===== src/rtl/draw_pkg.sv =====
// Shared types and widths for the draw sequencer slice.
// DRAW_TIMEOUT_EN (see draw_sequencer) enables the per-client watchdog.
package draw_pkg;

    localparam int X_W     = 9;
    localparam int Y_W     = 8;
    localparam int COLOR_W = 3;

    typedef enum logic [2:0] {
        ST_IDLE   = 3'd0,
        ST_SCAN   = 3'd1,
        ST_LAUNCH = 3'd2,
        ST_WAIT   = 3'd3,
        ST_DONE   = 3'd4
    } draw_state_t;

    // A single client still needs a one-bit index register.
    function automatic int idx_width(input int n);
        return (n > 1) ? $clog2(n) : 1;
    endfunction

endpackage


===== src/rtl/draw_client_mux.sv =====
// Picks the selected drawer's pixel fields and strobes out of the packed client buses.
module draw_client_mux
    import draw_pkg::*;
#(
    parameter int NUM_CLIENTS = 4,
    parameter int IDX_W       = 2
) (
    input  logic [IDX_W-1:0]             sel,
    input  logic [NUM_CLIENTS*X_W-1:0]     ix_bus,
    input  logic [NUM_CLIENTS*Y_W-1:0]     iy_bus,
    input  logic [NUM_CLIENTS*COLOR_W-1:0] icolor_bus,
    input  logic [NUM_CLIENTS-1:0]         iwriteEn_bus,
    input  logic [NUM_CLIENTS-1:0]         idone_bus,
    output logic [X_W-1:0]                 sel_x,
    output logic [Y_W-1:0]                 sel_y,
    output logic [COLOR_W-1:0]             sel_color,
    output logic                           sel_write,
    output logic                           sel_done
);

    assign sel_x     = ix_bus[int'(sel) * X_W +: X_W];
    assign sel_y     = iy_bus[int'(sel) * Y_W +: Y_W];
    assign sel_color = icolor_bus[int'(sel) * COLOR_W +: COLOR_W];
    assign sel_write = iwriteEn_bus[sel];
    assign sel_done  = idone_bus[sel];

endmodule


===== src/rtl/draw_sequencer.sv =====
// Runs enabled sprite drawers one at a time and forwards the active one's pixels to the VGA adapter.
// Optional watchdog per client: define DRAW_TIMEOUT_EN.
module draw_sequencer
    import draw_pkg::*;
#(
    parameter int NUM_CLIENTS    = 4,
    parameter int TIMEOUT_CYCLES = 65535
) (
    input  logic                           iCLOCK_50,
    input  logic                           iresetn,
    input  logic                           istart,
    input  logic [NUM_CLIENTS-1:0]         ienable_mask,
    input  logic [NUM_CLIENTS*X_W-1:0]     ix_bus,
    input  logic [NUM_CLIENTS*Y_W-1:0]     iy_bus,
    input  logic [NUM_CLIENTS*COLOR_W-1:0] icolor_bus,
    input  logic [NUM_CLIENTS-1:0]         iwriteEn_bus,
    input  logic [NUM_CLIENTS-1:0]         idone_bus,
    output logic [NUM_CLIENTS-1:0]         odrawEn_bus,
    output logic [X_W-1:0]                 ox,
    output logic [Y_W-1:0]                 oy,
    output logic [COLOR_W-1:0]             ocolor,
    output logic                           oplot,
    output logic                           obusy,
    output logic                           oDoneSignal,
    output logic                           oerror
);

    localparam int IDX_W = idx_width(NUM_CLIENTS);
    localparam logic [IDX_W-1:0] LAST_IDX = IDX_W'(NUM_CLIENTS - 1);
    localparam logic [IDX_W-1:0] IDX_ONE  = IDX_W'(1);

    draw_state_t            state, state_next;
    logic [IDX_W-1:0]       idx, idx_next;
    logic [NUM_CLIENTS-1:0] mask, mask_next;

    logic [X_W-1:0]     sel_x;
    logic [Y_W-1:0]     sel_y;
    logic [COLOR_W-1:0] sel_color;
    logic               sel_write;
    logic               sel_done;
    logic               timeout;
    logic               client_finished;

    draw_client_mux #(
        .NUM_CLIENTS (NUM_CLIENTS),
        .IDX_W       (IDX_W)
    ) u_mux (
        .sel          (idx),
        .ix_bus       (ix_bus),
        .iy_bus       (iy_bus),
        .icolor_bus   (icolor_bus),
        .iwriteEn_bus (iwriteEn_bus),
        .idone_bus    (idone_bus),
        .sel_x        (sel_x),
        .sel_y        (sel_y),
        .sel_color    (sel_color),
        .sel_write    (sel_write),
        .sel_done     (sel_done)
    );

    // A watchdog expiry advances exactly like a real done.
    assign client_finished = sel_done | timeout;
    assign obusy           = (state != ST_IDLE);

    always_ff @(posedge iCLOCK_50 or negedge iresetn) begin
        if (!iresetn) begin
            state <= ST_IDLE;
            idx   <= '0;
            mask  <= '0;
        end else begin
            state <= state_next;
            idx   <= idx_next;
            mask  <= mask_next;
        end
    end

    always_comb begin
        state_next  = state;
        idx_next    = idx;
        mask_next   = mask;
        odrawEn_bus = '0;
        case (state)
            ST_IDLE: begin
                if (istart) begin
                    mask_next  = ienable_mask;
                    idx_next   = '0;
                    state_next = ST_SCAN;
                end
            end
            ST_SCAN: begin
                if (mask[idx]) begin
                    state_next = ST_LAUNCH;
                end else if (idx == LAST_IDX) begin
                    state_next = ST_DONE;
                end else begin
                    idx_next = idx + IDX_ONE;
                end
            end
            ST_LAUNCH: begin
                odrawEn_bus[idx] = 1'b1;
                state_next       = ST_WAIT;
            end
            ST_WAIT: begin
                if (client_finished) begin
                    if (idx == LAST_IDX) begin
                        state_next = ST_DONE;
                    end else begin
                        idx_next   = idx + IDX_ONE;
                        state_next = ST_SCAN;
                    end
                end
            end
            ST_DONE: begin
                state_next = ST_IDLE;
            end
            default: begin
                state_next = ST_IDLE;
            end
        endcase
    end

    // Pixel fields are captured only while their client owns the port; the done pulse is registered too.
    always_ff @(posedge iCLOCK_50 or negedge iresetn) begin
        if (!iresetn) begin
            ox          <= '0;
            oy          <= '0;
            ocolor      <= '0;
            oplot       <= 1'b0;
            oDoneSignal <= 1'b0;
        end else begin
            oDoneSignal <= (state == ST_DONE);
            if (state == ST_WAIT) begin
                ox     <= sel_x;
                oy     <= sel_y;
                ocolor <= sel_color;
                oplot  <= sel_write;
            end else begin
                oplot  <= 1'b0;
            end
        end
    end

`ifdef DRAW_TIMEOUT_EN
    localparam int CNT_W = $clog2(TIMEOUT_CYCLES + 1);

    logic [CNT_W-1:0] wait_cnt;
    logic             error_q;

    assign timeout = (state == ST_WAIT) && !sel_done &&
                     (wait_cnt == CNT_W'(TIMEOUT_CYCLES - 1));
    assign oerror  = error_q;

    always_ff @(posedge iCLOCK_50 or negedge iresetn) begin
        if (!iresetn) begin
            wait_cnt <= '0;
            error_q  <= 1'b0;
        end else begin
            if (state == ST_LAUNCH) begin
                wait_cnt <= '0;
            end else if (state == ST_WAIT) begin
                wait_cnt <= wait_cnt + CNT_W'(1);
            end
            if (timeout) begin
                error_q <= 1'b1;
            end
        end
    end
`else
    logic unused_timeout_cfg;

    assign unused_timeout_cfg = ^TIMEOUT_CYCLES;
    assign timeout            = 1'b0;
    assign oerror             = 1'b0;
`endif

endmodule

===== config.mk =====
export PLATFORM = ihp-sg13g2
export DESIGN_NAME = draw_sequencer
export DESIGN_NICKNAME = d
export VERILOG_FILES = /design/src/rtl/draw_pkg.sv /design/src/rtl/draw_client_mux.sv /design/src/rtl/draw_sequencer.sv
export SDC_FILE = /design/constraint.sdc
export NUM_CORES = 1
export LEC_CHECK = 0
export BUFFER_PORTS_ARGS = -buffer_cell sg13g2_buf_1
export CAP_MARGIN = 10
export CELL_PAD_IN_SITES_DETAIL_PLACEMENT = 1
export CELL_PAD_IN_SITES_GLOBAL_PLACEMENT = 1
export CORE_MARGIN = 20
export CORE_UTILIZATION = 36
export DETAILED_ROUTE_END_ITERATION = 16
export GPL_ROUTABILITY_DRIVEN = 1
export PLACE_DENSITY = 0.9
export SLEW_MARGIN = 5
export SYNTH_ARGS = -nofsm -noshare
export SYNTH_HDL_FRONTEND = slang
export SYNTH_SLANG_ARGS = --single-unit

===== constraint.sdc =====
create_clock -name iCLOCK_50 -period 1.4 [get_ports iCLOCK_50]
set_clock_uncertainty 0.1 [all_clocks]
set_input_delay 0.07 -clock iCLOCK_50 [delete_from_list [all_inputs] [get_ports iCLOCK_50]]
set_output_delay 0.07 -clock iCLOCK_50 [all_outputs]
set_load 0.02 [all_outputs]

==> impl_results.md <==
* Status: completed
* Crit path time final at 1.25 ns
* Per-cell routed wire length at ~36 um
* WL Metal2 at 4860 um
* Largest family of logic cells by synthesized area: multiplexers
* DRT iter0 DRCs at between 100 and 150
* Synth cell types at 24
* Worst EP arrival at approximately 1.1 ns
* Complex-gate fraction of the synthesized area at approximately 1.8%
* Clock root cell: buf_4
* Post-synthesis xor/xnor area fraction at 0%
* Die W at roughly 140 um
* Clk slew on worst S/H paths at 0.04 ns
* Grt ovf at 0
* Placer Congestion at ~0.66
* Synth top cells by count: dfrbpq_1, mux2_1, mux4_1
* Metal4 WL at 275 um
* I/O pins at 123
* Setup bufs post-CTS at 0
* Routed Antenna Nets at 0
* Initial Util at 38.6%
* Die area at 18,700 um^2
* DR WL Metal3 at approximately 5000 um
* Worst setup EP type: output pin
* Tapcells at 0
* Final Hold Viols at 0
* Via count at between 1,500 and 2,000
* Vias/cell at 5.90
* DPL Wire Length at 8650 um
* Clk sinks at 31
* IO Port Bufs at 121
* CTS tree: built
* Count of state elements after synthesis at 31
* Number of global-route vias before repair at between 1,500 and 2,000
* Post-synthesis simple-gate area fraction at 8.87%
* PwrDens at 998 nW/um^2
* Worst setup SP type: flop
* Final setup fails at 0
* Final Slew Violations at 0
* Setup Slack @ Placement at 0.157 ns
* DRT Pass-1 Iters at 4
* Synthesized cell area at roughly 3400 um^2
* Share of cells above drive strength 1 at 5.76%
* Yosys top cell by area: dfrbpq_1
* Crit path required time at 1.23 ns
* Max VDD drop at about 6800 uV
* Mux cell area share after synthesis at 38.9%
* Synth Warn # at 1
* Leak pwr at 266 nW
* Post-layout net count at roughly 370
* Clock latency on the worst-skew pair at 0.23 ns
* Count leader, synth: dfrbpq_1
* Top layer in use: Metal5
* Core area at slightly below 9000 um^2
* DRC errors left at 0
* Synth top area share at 45.0%
* Synth top area cells: dfrbpq_1, mux4_1, mux2_1, buf_16, nand2b_1
* Max-fanout violation count at 0
* Initial antenna violation count at 0
* GRT Total Usage at 7.56%
* Final WS setup at roughly 0.15 ns
* Synthesized area per cell at roughly 25 um^2
* Final setup TNS at 0 ns
* Clk buf depth at 2
* Worst Path Max Fanout at 6
* RSZ-0062 raised after global routing: false
* CTS HTree Levels at 3
* Routed WL at 10,100 um
* Site Rows at 24
* Syn Inst Count at 133
* Die H at 137 um
* Cts bufs inserted at 9
* Area delta synth->final at 33.0%
* Max-Slew Margin vs Limit at 89.7%
* Sequential element share of the synthesized area at 45.0%
* Period utilisation layout at 88.9%
* Hold WC Path Type: in -> reg
* Achievable Freq at 803 MHz
* Post-synth top flop: dfrbpq_1
* Largest net degree at the start of global routing at 9
* WS Path Type: reg -> out
* Max-cap violation count at 0
* Ant. Diodes at 0
* Worst slew pin tran at 0.258 ns
* First-pass GRT wire length at 15,000 um
* Net Count, Synth at 228
critical path: stages, from the launching register on:
cell and delay, ns:
dfrbpq_1 0.26, buf_1 0.17, nand2b_1 0.15, nor3_1 0.13, buf_1 0.15
placed cells by master (no fill, tap or decap), drive strengths merged, types with 4 or more instances in the layout:
| cell | Yosys | routed |
|---|---|---|
| nor3 | 4 | 4 |
| nand2 | 6 | 6 |
| dfrbpq | 31 | 31 |
| nand2b | 5 | 5 |
| dlygate4sd3 | 0 | 5 |
| nor2 | 5 | 5 |
| buf | 12 | 151 |
| inv | 4 | 5 |
| mux4 | 23 | 23 |
| mux2 | 24 | 24 |
| and2 | 4 | 4 |
stage by stage:
| stage | hold WS [ns] | instances | utilization [%] | area, um^2 | power, mW |
|---|---|---|---|---|---|
| after floorplan | 0.0670 | 133 | - | 3370 | 3.52 |
| after global placement | 0.162 | 263 | 48.8 | 4270 | 3.95 |
| after detailed placement | 0.171 | 263 | 48.8 | 4270 | 4.04 |
| after CTS | 0.0712 | 278 | 51.3 | 4490 | 4.51 |
| after global routing | 0.0624 | 278 | 51.3 | 4490 | 4.71 |
| final | 0.0734 | 278 | 51.3 | 4490 | 4.48 |
routing by layer:
layer | vias up | track usage (%)
Metal4 | 4 | 0.221
Metal3 | 45 | 12.7
Metal1 | 842 | -
Metal2 | 749 | 18.0
Metal5 | - | 0
worst paths after layout:
kind / startpoint / to / slack [ns] / depth (start not counted)
setup / recovery: idx[0] / odrawEn_bus[1] / 0.15 / 4
hold / removal: istart / state[0] / 0.07 / 4
setup reg to reg: idx[0] / oy[3] / 0.17 / 4
hold reg to reg: ox[8] / ox[8] / 0.22 / 1
max in group asynchronous: iresetn / ocolor[2] / 0.52 / 3
min in group asynchronous: iresetn / oy[2] / 0.35 / 2
area by class of cell:
type / instances / area, um^2
inverter: 4 / 21.8
sequential: 31 / 1520
multi-input combinational: 85 / 1670
fill: 587 / 4260
tie: 1 / 7.26
clock inverter: 1 / 5.44
timing repair buffer: 147 / 1130
clock buffer: 9 / 131
registers in the layout, indices dropped and copies added (netlist names):
signal       count
state            3
oy               8
idx              2
ox               9
mask             4
oplot            1
oDoneSignal      1
ocolor           3
repair_timing:
item / CTS / global route
endpoints found under the setup margin: 0 / 1
hold endpoints to repair: 5 / 0
gates resized for setup: 0 / 1
hold buffers: 5 / 0
report_power, final:
group          internal, mW  switching, mW  total [mW]
combinational          1.14          0.908        2.05
sequential             1.80          0.183        1.98
clock                 0.237          0.217       0.453
total                  3.17           1.31        4.48
kinds of logic after synthesis:
family,after synthesis
flops,31
mux,47
compound gates,6
other cells,1
buf+inv,16
simple gates,32
No activity file was read; power rests on OpenSTA's default activity.
